<file path="config.mk">
export PLATFORM = ihp-sg13g2
export DESIGN_NAME = multdiv_arbiter
export DESIGN_NICKNAME = d
export VERILOG_FILES = /design/src/rtl/multdiv_arbiter.sv
export SDC_FILE = /design/constraint.sdc
export NUM_CORES = 1
export LEC_CHECK = 0
export BUFFER_PORTS_ARGS = -buffer_cell sg13g2_buf_1
export CORE_ASPECT_RATIO = 1.2
export CORE_MARGIN = 22
export CORE_UTILIZATION = 44
export CTS_CLUSTER_SIZE = 6
export DETAILED_ROUTE_END_ITERATION = 8
export HOLD_SLACK_MARGIN = 0.05
export PLACE_DENSITY = 0.85
export SLEW_MARGIN = 20
export SYNTH_ARGS = -nofsm -noshare
export SYNTH_HDL_FRONTEND = slang
export SYNTH_SLANG_ARGS = --single-unit
</file>
<file path="constraint.sdc">
create_clock -name clock -period 1.15 [get_ports clock]
set_input_delay 0.23 -clock clock [delete_from_list [all_inputs] [get_ports clock]]
set_output_delay 0.23 -clock clock [all_outputs]
set_load 0.02 [all_outputs]
</file>
<file path="src/rtl/multdiv_arbiter.sv">
// Two-requester front end for a single shared multiply/divide unit: round-robin
// grant, held operands, one-cycle start pulse, watchdog-guarded response return.
module multdiv_arbiter #(
    parameter int DATA_WIDTH = 32,
    parameter int TIMEOUT    = 40
) (
    input  logic                  clock,
    input  logic                  reset_n,
    input  logic [1:0]            req_valid,
    input  logic [1:0]            req_op,
    input  logic [DATA_WIDTH-1:0] req0_a,
    input  logic [DATA_WIDTH-1:0] req0_b,
    input  logic [DATA_WIDTH-1:0] req1_a,
    input  logic [DATA_WIDTH-1:0] req1_b,
    output logic [1:0]            req_ready,
    output logic [1:0]            rsp_valid,
    input  logic [1:0]            rsp_ready,
    output logic [DATA_WIDTH-1:0] rsp_result,
    output logic                  rsp_exception,
    output logic                  rsp_timeout,
    output logic [DATA_WIDTH-1:0] md_operandA,
    output logic [DATA_WIDTH-1:0] md_operandB,
    output logic                  md_ctrl_mult,
    output logic                  md_ctrl_div,
    input  logic [DATA_WIDTH-1:0] md_result,
    input  logic                  md_exception,
    input  logic                  md_resultRDY,
    output logic                  busy
);

    localparam int WDOG_W = (TIMEOUT > 2) ? $clog2(TIMEOUT) : 1;

    typedef enum logic [1:0] {
        S_IDLE,
        S_ISSUE,
        S_WAIT,
        S_RESP
    } state_t;

    state_t                state_reg;
    logic                  rr_ptr_reg;
    logic                  owner_reg;
    logic [WDOG_W-1:0]     wdog_reg;
    logic [DATA_WIDTH-1:0] operand_a_reg;
    logic [DATA_WIDTH-1:0] operand_b_reg;
    logic [DATA_WIDTH-1:0] result_reg;
    logic                  exception_reg;
    logic                  timeout_reg;
    logic                  ctrl_mult_reg;
    logic                  ctrl_div_reg;
    logic [1:0]            rsp_valid_reg;

    logic [DATA_WIDTH-1:0] req_a [2];
    logic [DATA_WIDTH-1:0] req_b [2];
    logic [1:0]            grant;
    logic                  accept;
    logic                  accept_idx;
    logic                  rdy_ok;
    logic                  wdog_expired;

    assign req_a[0] = req0_a;
    assign req_b[0] = req0_b;
    assign req_a[1] = req1_a;
    assign req_b[1] = req1_b;

    // A requester wins when it is the only one asking, or when the pointer names it.
    generate
        for (genvar gi = 0; gi < 2; gi++) begin : g_grant
            assign grant[gi] = req_valid[gi] &
                               (~req_valid[1-gi] | (rr_ptr_reg == 1'(gi)));
        end
    endgenerate

    assign req_ready  = (state_reg == S_IDLE) ? grant : 2'b00;
    assign accept     = |req_ready;
    assign accept_idx = req_ready[1];

    // The first WAIT cycle can still see a ready left over from an earlier operation.
    assign rdy_ok       = md_resultRDY && (wdog_reg != '0);
    assign wdog_expired = (wdog_reg == WDOG_W'(TIMEOUT - 1));

    always_ff @(posedge clock or negedge reset_n) begin
        if (!reset_n) begin
            state_reg     <= S_IDLE;
            rr_ptr_reg    <= 1'b0;
            owner_reg     <= 1'b0;
            wdog_reg      <= '0;
            operand_a_reg <= '0;
            operand_b_reg <= '0;
            result_reg    <= '0;
            exception_reg <= 1'b0;
            timeout_reg   <= 1'b0;
            ctrl_mult_reg <= 1'b0;
            ctrl_div_reg  <= 1'b0;
            rsp_valid_reg <= 2'b00;
        end else begin
            case (state_reg)
                S_IDLE: begin
                    if (accept) begin
                        owner_reg     <= accept_idx;
                        operand_a_reg <= req_a[accept_idx];
                        operand_b_reg <= req_b[accept_idx];
                        rr_ptr_reg    <= ~accept_idx;
                        ctrl_mult_reg <= ~req_op[accept_idx];
                        ctrl_div_reg  <= req_op[accept_idx];
                        state_reg     <= S_ISSUE;
                    end
                end
                S_ISSUE: begin
                    ctrl_mult_reg <= 1'b0;
                    ctrl_div_reg  <= 1'b0;
                    wdog_reg      <= '0;
                    state_reg     <= S_WAIT;
                end
                S_WAIT: begin
                    wdog_reg <= wdog_reg + 1'b1;
                    if (rdy_ok) begin
                        result_reg    <= md_result;
                        exception_reg <= md_exception;
                        timeout_reg   <= 1'b0;
                        rsp_valid_reg <= owner_reg ? 2'b10 : 2'b01;
                        state_reg     <= S_RESP;
                    end else if (wdog_expired) begin
                        result_reg    <= '0;
                        exception_reg <= 1'b1;
                        timeout_reg   <= 1'b1;
                        rsp_valid_reg <= owner_reg ? 2'b10 : 2'b01;
                        state_reg     <= S_RESP;
                    end
                end
                S_RESP: begin
                    if (rsp_ready[owner_reg]) begin
                        rsp_valid_reg <= 2'b00;
                        state_reg     <= S_IDLE;
                    end
                end
                default: state_reg <= S_IDLE;
            endcase
        end
    end

    assign rsp_valid     = rsp_valid_reg;
    assign rsp_result    = result_reg;
    assign rsp_exception = exception_reg;
    assign rsp_timeout   = timeout_reg;
    assign md_operandA   = operand_a_reg;
    assign md_operandB   = operand_b_reg;
    assign md_ctrl_mult  = ctrl_mult_reg;
    assign md_ctrl_div   = ctrl_div_reg;
    assign busy          = (state_reg != S_IDLE);

endmodule

</file>
==> results of run 1 <==
## layout make-up
class	instances	share of cell area
flip-flops and latches	112	0.4064
repair buffers	375	0.2712
multi-input cells	274	0.2365
clock buffers	17	0.05547
inverters	72	0.03049
## power groups by stage
stage          clock network [uW]  logic [uW]  registers (uW)
6_report                     3120        5830            8450
5_1_grt                      3300        6340            8590
4_1_cts                      3170        5600            8470
3_5_place_dp                    0        5390            8480
3_3_place_gp                    0        5200            8440
2_1_floorplan                   0        2700            9310
## stage by stage
stage               setup TNS [ns]  instance area, sq um    util  power [uW]
floorplan                        0                  9618       -       12010
global placement                 0                 12130  0.5665       13640
detailed placement         -0.1306                 12130  0.5665       13870
CTS                        -0.1803                 13220  0.6175       17230
global route                -2.449                 13510  0.6309       18230
finish                     -0.1565                 13510  0.6309       17400
## logic make-up after synthesis
group / Yosys count / share of synthesized area
XOR/XNOR: 1 / 0.001509
AND/OR/NAND/NOR: 85 / 0.07603
flip-flops: 112 / 0.5705
buffers and inverters: 106 / 0.09811
multiplexers: 74 / 0.1396
AO/OA/AOI/OAI: 114 / 0.1142
## repair_timing
| item | 4_1_cts | 5_1_grt |
|---|---|---|
| setup buffers | 18 | 8 |
| setup endpoints to repair | 9 | 93 |
| pin swaps | 3 | 6 |
| hold buffers | 0 | 0 |
| resized for setup | 29 | 33 |
## metal layers
metal   vias up  wire length, microns  part of all wire  track usage
Metal1     2466                     -                 -            -
Metal2     2136                 14510              0.57       0.2433
Metal3      112                 10190              0.40       0.1322
Metal4        0                   657             0.026     0.001108
Metal5        -                     0                 0            0
## layout by cell type (no fill, tap or decap), types with 5 or more instances in the layout
cell type  instances
buf_1            313
dfrbpq_1         110
o21ai_1           75
mux2_1            74
inv_1             69
nand2_1           41
buf_8             37
a22oi_1           30
buf_16            24
buf_2             15
nand3_1           11
nor2_1             8
nor3_1             6
a21oi_1            5
## worst min path at each step
stage | end | slack [ns] | start
floorplan | rr_ptr_reg | 0.28 | rr_ptr_reg
global placement | rsp_result[27] | 0.29 | rsp_result[27]
detailed placement | rsp_result[30] | 0.29 | rsp_result[30]
CTS | rsp_result[13] | 0.07 | md_result[13]
global route | rsp_result[13] | 0.08 | md_result[13]
finish | rsp_result[13] | 0.09 | md_result[13]
## critical path: stages, from the launching register on
cell      delay (ns)
dfrbpq_2        0.18
nor2_2          0.09
nand3_1         0.16
buf_8           0.13
buf_16          0.08
buf_16          0.08
buf_16          0.08
mux2_1          0.13
mux2_1          0.13
==> out/qor.csv, run 1 <==
metric;value;unit
outcome;finished, violations left;
violations;max-fanout violations, negative setup slack;
syn_to_final_growth;40.46;%
startpoint_type;flip-flop;
fin_ws;-0.03691;ns
postSynthCellCount;492;
core-area;21410;sq um
p_sw_frac;0.2762;
h-tree-depth;4;
ys_types;28;
synthesis.area;9618;sq um
reg2reg_to;md_operandA[5];
ys_ff_latch;112;
grt_overflow;0;
grt_start_max_net_pins;17;
start_util;0.4492;
required;1.32;ns
fp.dieW;179.0;microns
grt_first_pass_wirelength;36500;microns
yosysTopAreaCellShare;0.5705;
taps;0;
powerDensity;1288;nW/um^2
dp.cells;816;
intPower;12600;uW
nets;1022;
min_path_type;input port to flip-flop;
synth_commonest_cells;dfrbpq_1, o21ai_1, mux2_1, inv_1, nand2_1;
clockBufferDepth;2;
finClkSkew;0.006191;ns
criticalPathCategory;flip-flop to flip-flop;
n_fill_cell;1025;
drv_fanout;1;
totalWireLength;25360;microns
clkPwrFrac;0.179;
slew_viol_final;0;
min_period;1.187;ns
pwr-share-seq;0.486;
io-pin-count;275;
num_antenna_cells;0;
ir_drop;19.15;mV
row_count;42;
drt_pass1_iterations;4;
fp.dieArea;36860;sq um
worstSetupEndpoint;md_operandA[5];
wl_per_cell;29.83;microns
multiInputGateArea;3195;sq um
cap_violations;0;
relSlewSlack;0.8668;
synth.area.top_cells;dfrbpq_1, mux2_1, o21ai_1;
yosysTopAreaCell;dfrbpq_1;
fin_cells;850;
synth_area_per_cell;19.55;sq um
die_h;206.0;microns
drt_iter0_markers;204;
r2r_cells;8;
worst_slew_pin_slew;0.3341;ns
worst_ep_arrival_time;1.35;ns
post-route-period-util;1.032;
place_ws;-0.02333;ns
synth.most_common_cell;dfrbpq_1;
seq_area;5490;sq um
hold_ws;0.09260;ns
hold_viol_final;0;
clk_latency;0.29;ns
port_buffers;274;
synth_warnings;1;
reg2reg_slack;-0.04;ns
drive_gt1_frac;0.1059;
synth-main-ff-cell;dfrbpq_1;
cts_buffers;17;
whs_path_depth;3;
grt_antenna_before_repair;0;
clkTransAtPathRegs;0.03;ns
rsz0062_at_grt;true;
dp.final_hpwl;21090;microns
cts_tree;done;
worstReg2RegStart;state_reg[1];
cts.sinks;112;
p_leak;0.6136;uW
ys_seq_area_frac;0.5705;
cp_max_fo;8;
cp-end-kind;flip-flop;
net-switching-power;4808;uW
via_per_inst;5.546;
antenna_left;0;
grt_pass1_vias;4859;
root_buffer;buf_8;
crit_path_start;state_reg[1];
gp_congestion;0.6272;
syn-num-nets;662;
setup_viol;11;
fmax;0.8425;GHz
num_vias;4714;
grt_usage;0.09101;
p_comb_frac;0.335;
drc;0;
No activity file was read; power rests on OpenSTA's default activity.
==> run 2: changes to the inputs <==
--- a/config.mk
+++ b/config.mk
@@ -5,7 +5,7 @@
 export SDC_FILE = /design/constraint.sdc
 export NUM_CORES = 1
 export LEC_CHECK = 0
-export BUFFER_PORTS_ARGS = -buffer_cell sg13g2_buf_1
+export BUFFER_PORTS_ARGS = -buffer_cell sg13g2_buf_2
 export CORE_ASPECT_RATIO = 1.2
 export CORE_MARGIN = 22
 export CORE_UTILIZATION = 44
==> run 2 against run 1 <==
  * The run still ends with max-fanout violations, negative setup slack unresolved
  * Clock power is essentially flat
  * Clock skew is 0.0035 ns lower
  * Global-route usage grew 0.22 points
  * Total power is 2.8% higher
  * Clock-buffer cell count did not move
  * Die area stayed put
==> out/qor.csv, run 2 (synthesized netlist as in run 1, its figures left out) <==
metric;value;unit;change
reg2reg_slack;-0.03;ns;about the same
n_fill_cell;1017;;-0.78%
via_per_inst;5.674;;+2.3%
clkTransAtPathRegs;0.03;ns;about the same
drive_gt1_frac;0.4146;;+0.3087
criticalPathCategory;flip-flop to primary output;;
r2r_cells;8;;unchanged
taps;0;;unchanged
cp-end-kind;primary output;;
relSlewSlack;0.9112;;+0.04443
clockBufferDepth;2;;unchanged
fin_ws;-0.06808;ns;-0.03117 ns
ir_drop;17.31;mV;-9.6%
grt_antenna_before_repair;0;;unchanged
num_antenna_cells;0;;unchanged
required;0.92;ns;-0.40 ns
cts_buffers;17;;unchanged
drt_iter0_markers;253;;+24%
cap_violations;0;;unchanged
dp.final_hpwl;21720;microns;+2.9%
start_util;0.4492;;unchanged
worstReg2RegStart;state_reg[0];;
outcome;finished, violations left;;
setup_viol;32;;+21
nets;1021;;-0.098%
cp_max_fo;4;;-4
worst_slew_pin_slew;0.2227;ns;-0.1114 ns
post-route-period-util;1.059;;+0.02710
grt_overflow;0;;unchanged
totalWireLength;26560;microns;+4.7%
final_cell_mix;buf_2, dfrbpq_1, o21ai_1, mux2_1, inv_1;;
grt_first_pass_wirelength;37070;microns;+1.6%
finClkSkew;0.002659;ns;-0.003532 ns
whs_path_depth;3;;unchanged
wl_per_cell;31.28;microns;+4.9%
fp.dieArea;36860;sq um;unchanged
antenna_left;0;;unchanged
num_vias;4817;;+2.2%
io-pin-count;275;;unchanged
drt_pass1_iterations;4;;unchanged
syn_to_final_growth;44.35;%;
powerDensity;1289;nW/um^2;about the same
slew_viol_final;0;;unchanged
row_count;42;;unchanged
clk_latency;0.29;ns;about the same
port_buffers;274;;unchanged
min_path_type;input port to flip-flop;;
place_ws;-0.05504;ns;-0.03171 ns
mostFrequentLayoutCell;buf_2;;
die_h;206.0;microns;unchanged
min_from;md_result[19];;
cts.sinks;112;;unchanged
core-area;21410;sq um;unchanged
hold_viol_final;0;;unchanged
grt_start_max_net_pins;17;;unchanged
whs_endpoint;rsp_result[19];;
reg2reg_to;md_operandA[2];;
min_period;1.218;ns;+0.03117 ns
p_leak;0.6007;uW;-2.1%
h-tree-depth;4;;unchanged
gp_congestion;0.6248;;-0.38%
grt_pass1_vias;4701;;-3.3%
fp.dieW;179.0;microns;unchanged
startpoint_type;flip-flop;;
violations;max-fanout violations, negative setup slack;;
grt_usage;0.09317;;+0.002163
cts_tree;done;;
fmax;0.8210;GHz;-2.6%
root_buffer;buf_8;;
worst_ep_arrival_time;0.99;ns;-0.36 ns
drv_fanout;1;;unchanged
drc;0;;unchanged
hold_ws;0.09736;ns;+0.004757 ns
rsz0062_at_grt;true;;
==> run 2: cell types whose count changed in the layout (fill, tap and decap cells not counted), sizes merged <==
cell	previous run	this run
buf	392	391
==> run 2: through the flow <==
stage               cells  instance area (sq um)  setup TNS (ns)  utilization  power, uW
detailed placement    812                  12490         -0.3707       0.5831      14370
finish                849                  13880         -0.5107       0.6484      17890
floorplan             492                   9618               0            -      12010
global route          849                  13880          -3.421       0.6484      18660
CTS                   840                  13460         -0.1030       0.6286      17720
global placement      812                  12490               0       0.5831      14160
==> run 2: worst max-delay path by stage <==
stage	start	end	depth (start not counted)
after floorplan	wdog_reg[1]	rsp_result[10]	7
after global placement	req_valid[1]	md_operandA[9]	8
after detailed placement	req_valid[1]	md_operandB[8]	8
after CTS	state_reg[1]	req_ready[1]	5
after global routing	state_reg[0]	req_ready[1]	5
final	state_reg[0]	req_ready[1]	5
==> run 2: metal layers <==
layer   vias to the layer above  wire (microns)  GRT usage
Metal1                     2460               -          -
Metal2                     2228           15260     0.2525
Metal3                      129           10520     0.1327
Metal4                        0             771   0.001232
Metal5                        -               0          0
==> run 2: area by class of cell <==
type | count | area, sq um | area share
sequential | 112 | 5489 | 0.3953
timing repair buffer | 374 | 4044 | 0.2913
multi-input combinational | 274 | 3193 | 0.2300
clock buffer | 17 | 749.3 | 0.05397
inverter | 72 | 408.2 | 0.02940
==> run 2: where the power goes <==
| group | internal (uW) | switching, uW |
|---|---|---|
| sequential | 7820 | 642 |
| combinational | 3090 | 3200 |
| clock | 2080 | 1060 |
| total | 13000 | 4900 |
==> run 2: critical path: stages (launching register included) <==
cell and delay (ns):
dfrbpq_2 0.18, nor2_2 0.10, buf_2 0.11, nand3_1 0.15, inv_2 0.07, buf_8 0.08
==> run 2: timing repair <==
action,4_1_cts,5_1_grt
endpoints found under the hold margin,0,0
setup buffers,12,13
endpoints found under the setup margin,21,99
hold buffers,0,0
gates resized for setup,14,36
pin swaps,6,8
==> run 3: changes to the inputs <==
--- a/config.mk
+++ b/config.mk
@@ -5,14 +5,14 @@
 export SDC_FILE = /design/constraint.sdc
 export NUM_CORES = 1
 export LEC_CHECK = 0
-export BUFFER_PORTS_ARGS = -buffer_cell sg13g2_buf_2
 export CORE_ASPECT_RATIO = 1.2
 export CORE_MARGIN = 22
-export CORE_UTILIZATION = 44
+export CORE_UTILIZATION = 56
 export CTS_CLUSTER_SIZE = 6
 export DETAILED_ROUTE_END_ITERATION = 8
+export DONT_BUFFER_PORTS = 1
 export HOLD_SLACK_MARGIN = 0.05
-export PLACE_DENSITY = 0.85
+export PLACE_DENSITY = 0.84
 export SLEW_MARGIN = 20
 export SYNTH_ARGS = -nofsm -noshare
 export SYNTH_HDL_FRONTEND = slang
==> run 3 against run 2 <==
  * The run still ends with max-fanout violations, negative setup slack unresolved
  * Setup slack better by 0.024 ns
  * Clock skew down 0.00055 ns
  * Critical path type is now flip-flop to flip-flop
  * Core utilization up 9.2 points
  * First-iteration DRC count up 55%
  * Wire length up 1.1%
  * Register-to-register slack about the same
  * Total power down 5.9%
  * Cell count down 26%
  * Final area down 11%
  * Sequential power up 16%
  * Sequential cell count unchanged
==> out/qor.csv, run 3 (synthesized netlist as in run 1, its figures left out) <==
metric;value;unit;change
outcome;finished, violations left;;
violations;max-fanout violations, negative setup slack;;
cap_violations;0;;unchanged
required;1.32;ns;+0.40 ns
grt_first_pass_wirelength;36210;microns;-2.3%
h-tree-depth;4;;unchanged
setup_viol;16;;-50%
hold_viol_final;0;;unchanged
num_antenna_cells;0;;unchanged
start_util;0.5754;;+0.1262
startpoint_type;flip-flop;;
grt_start_max_net_pins;113;;+96
fmax;0.8372;GHz;+2.0%
relSlewSlack;0.9076;;-0.003632
drv_fanout;1;;unchanged
post-route-period-util;1.039;;-0.02059
drive_gt1_frac;0.1187;;-0.2959
reg2reg_slack;-0.04;ns;about the same
clkTransAtPathRegs;0.03;ns;about the same
fp.dieW;163.6;microns;-8.6%
nets;804;;-21%
dp.final_hpwl;18080;microns;-17%
p_leak;0.4119;uW;-31%
cp_max_fo;8;;+4
design_area;12370;sq um;-11%
cts.sinks;112;;unchanged
via_per_inst;7.006;;+23%
worst_slew_pin_slew;0.2318;ns;+0.009106 ns
placed_cell_area;9705;sq um;-22%
worstReg2RegStart;state_reg[0];;
taps;0;;unchanged
grt_usage;0.1100;;+0.01683
num_vias;4428;;-8.1%
clk_latency;0.29;ns;about the same
fin_ws;-0.04440;ns;+0.02368 ns
worst_ep_arrival_time;1.37;ns;+0.38 ns
finClkSkew;0.002112;ns;-0.0005467 ns
fp.dieArea;30690;sq um;-17%
row_count;37;;-12%
cp-end-kind;flip-flop;;
grt_pass1_vias;4226;;-10%
mostFrequentLayoutCell;dfrbpq_1;;
slew_viol_final;0;;unchanged
syn_to_final_growth;28.64;%;
grt_overflow;0;;unchanged
root_buffer;buf_8;;
ir_drop;69.19;mV;+300%
port_buffers;0;;-100%
wl_per_cell;42.49;microns;+36%
criticalPathCategory;flip-flop to flip-flop;;
totalWireLength;26850;microns;+1.1%
cts_tree;done;;
fin_util;0.7402;;+0.09179
drt_iter0_markers;391;;+55%
drt_pass1_iterations;4;;unchanged
final_cell_mix;dfrbpq_1, dlygate4sd3_1, o21ai_1, mux2_1, inv_1;;
min_path_type;input port to asynchronous set/reset pin;;
powerDensity;1361;nW/um^2;+5.6%
r2r_cells;9;;+1
min_period;1.194;ns;-0.02368 ns
cts_buffers;17;;unchanged
io-pin-count;275;;unchanged
reg2reg_to;md_operandB[23];;
clockBufferDepth;2;;unchanged
core-area;16720;sq um;-22%
rsz0062_at_grt;true;;
drc;0;;unchanged
antenna_left;0;;unchanged
grt_antenna_before_repair;0;;unchanged
die_h;187.6;microns;-8.9%
gp_congestion;0.6550;;+4.8%
run 3: cell types whose count changed in the layout (fill, tap and decap cells not counted), moves of 4 or more:
cell,before,now
buf_16,29,23
buf_4,1,15
buf_1,48,28
dlygate4sd3_1,0,83
buf_8,19,15
buf_2,294,10
run 3: worst max-delay path, cell delays in order, from the launching register on:
cell and delay, ns:
dfrbpq_2 0.19, nor2_2 0.07, nand3_1 0.14, buf_8 0.12
buf_16 0.08, buf_16 0.07, buf_16 0.07, buf_16 0.07
mux2_1 0.13, mux2_1 0.13
run 3: power breakdown:
part | internal [uW] | switching [uW]
combinational | 2160 | 1740
sequential | 7850 | 1970
clock | 2080 | 1040
total | 12100 | 4750
run 3: worst max-delay path by stage:
stage	from	end	slack (ns)	depth (start not counted)
final	state_reg[0]	md_operandB[23]	-0.04	9
after CTS	state_reg[1]	req_ready[1]	-0.04	6
after floorplan	wdog_reg[1]	rsp_result[10]	0.08	7
after detailed placement	req_valid[1]	md_operandB[26]	-0.02	8
after global routing	state_reg[0]	md_operandA[8]	-0.12	9
after global placement	req_valid[1]	md_operandB[25]	-0.01	8
run 3: through the flow:
step	hold WS, ns	instances	total power, uW	setup WS (ns)	setup TNS (ns)
3_3_place_gp	0.2981	513	12700	-0.01442	-0.1060
6_report	0.05479	632	16840	-0.04440	-0.3121
3_5_place_dp	0.3041	513	12950	-0.02052	-0.1005
5_1_grt	0.04737	632	17480	-0.1201	-3.068
2_1_floorplan	0.2805	492	12010	0.07926	0
4_1_cts	0.05011	598	16390	-0.04358	-0.2595
run 3: metal layers:
layer	vias up	wire, microns	GRT usage
Metal5	-	4	0
Metal4	2	1480	0.008117
Metal1	2036	-	-
Metal3	237	11280	0.1625
Metal2	2153	14080	0.2826
run 3: timing repair:
action | in CTS | in global routing
setup buffers | 10 | 10
endpoints found under the hold margin | 59 | 28
hold buffers | 59 | 24
pin swaps | 3 | 14
endpoints found under the setup margin | 13 | 91
gates resized for setup | 27 | 35
run 3: final cells by class:
type                    count  area [sq um]
multi-input cells         274          3199
repair buffers            157          2515
clock buffers              17         749.3
flip-flops and latches    112          5492
fillers                   584          4344
inverters                  72         417.3
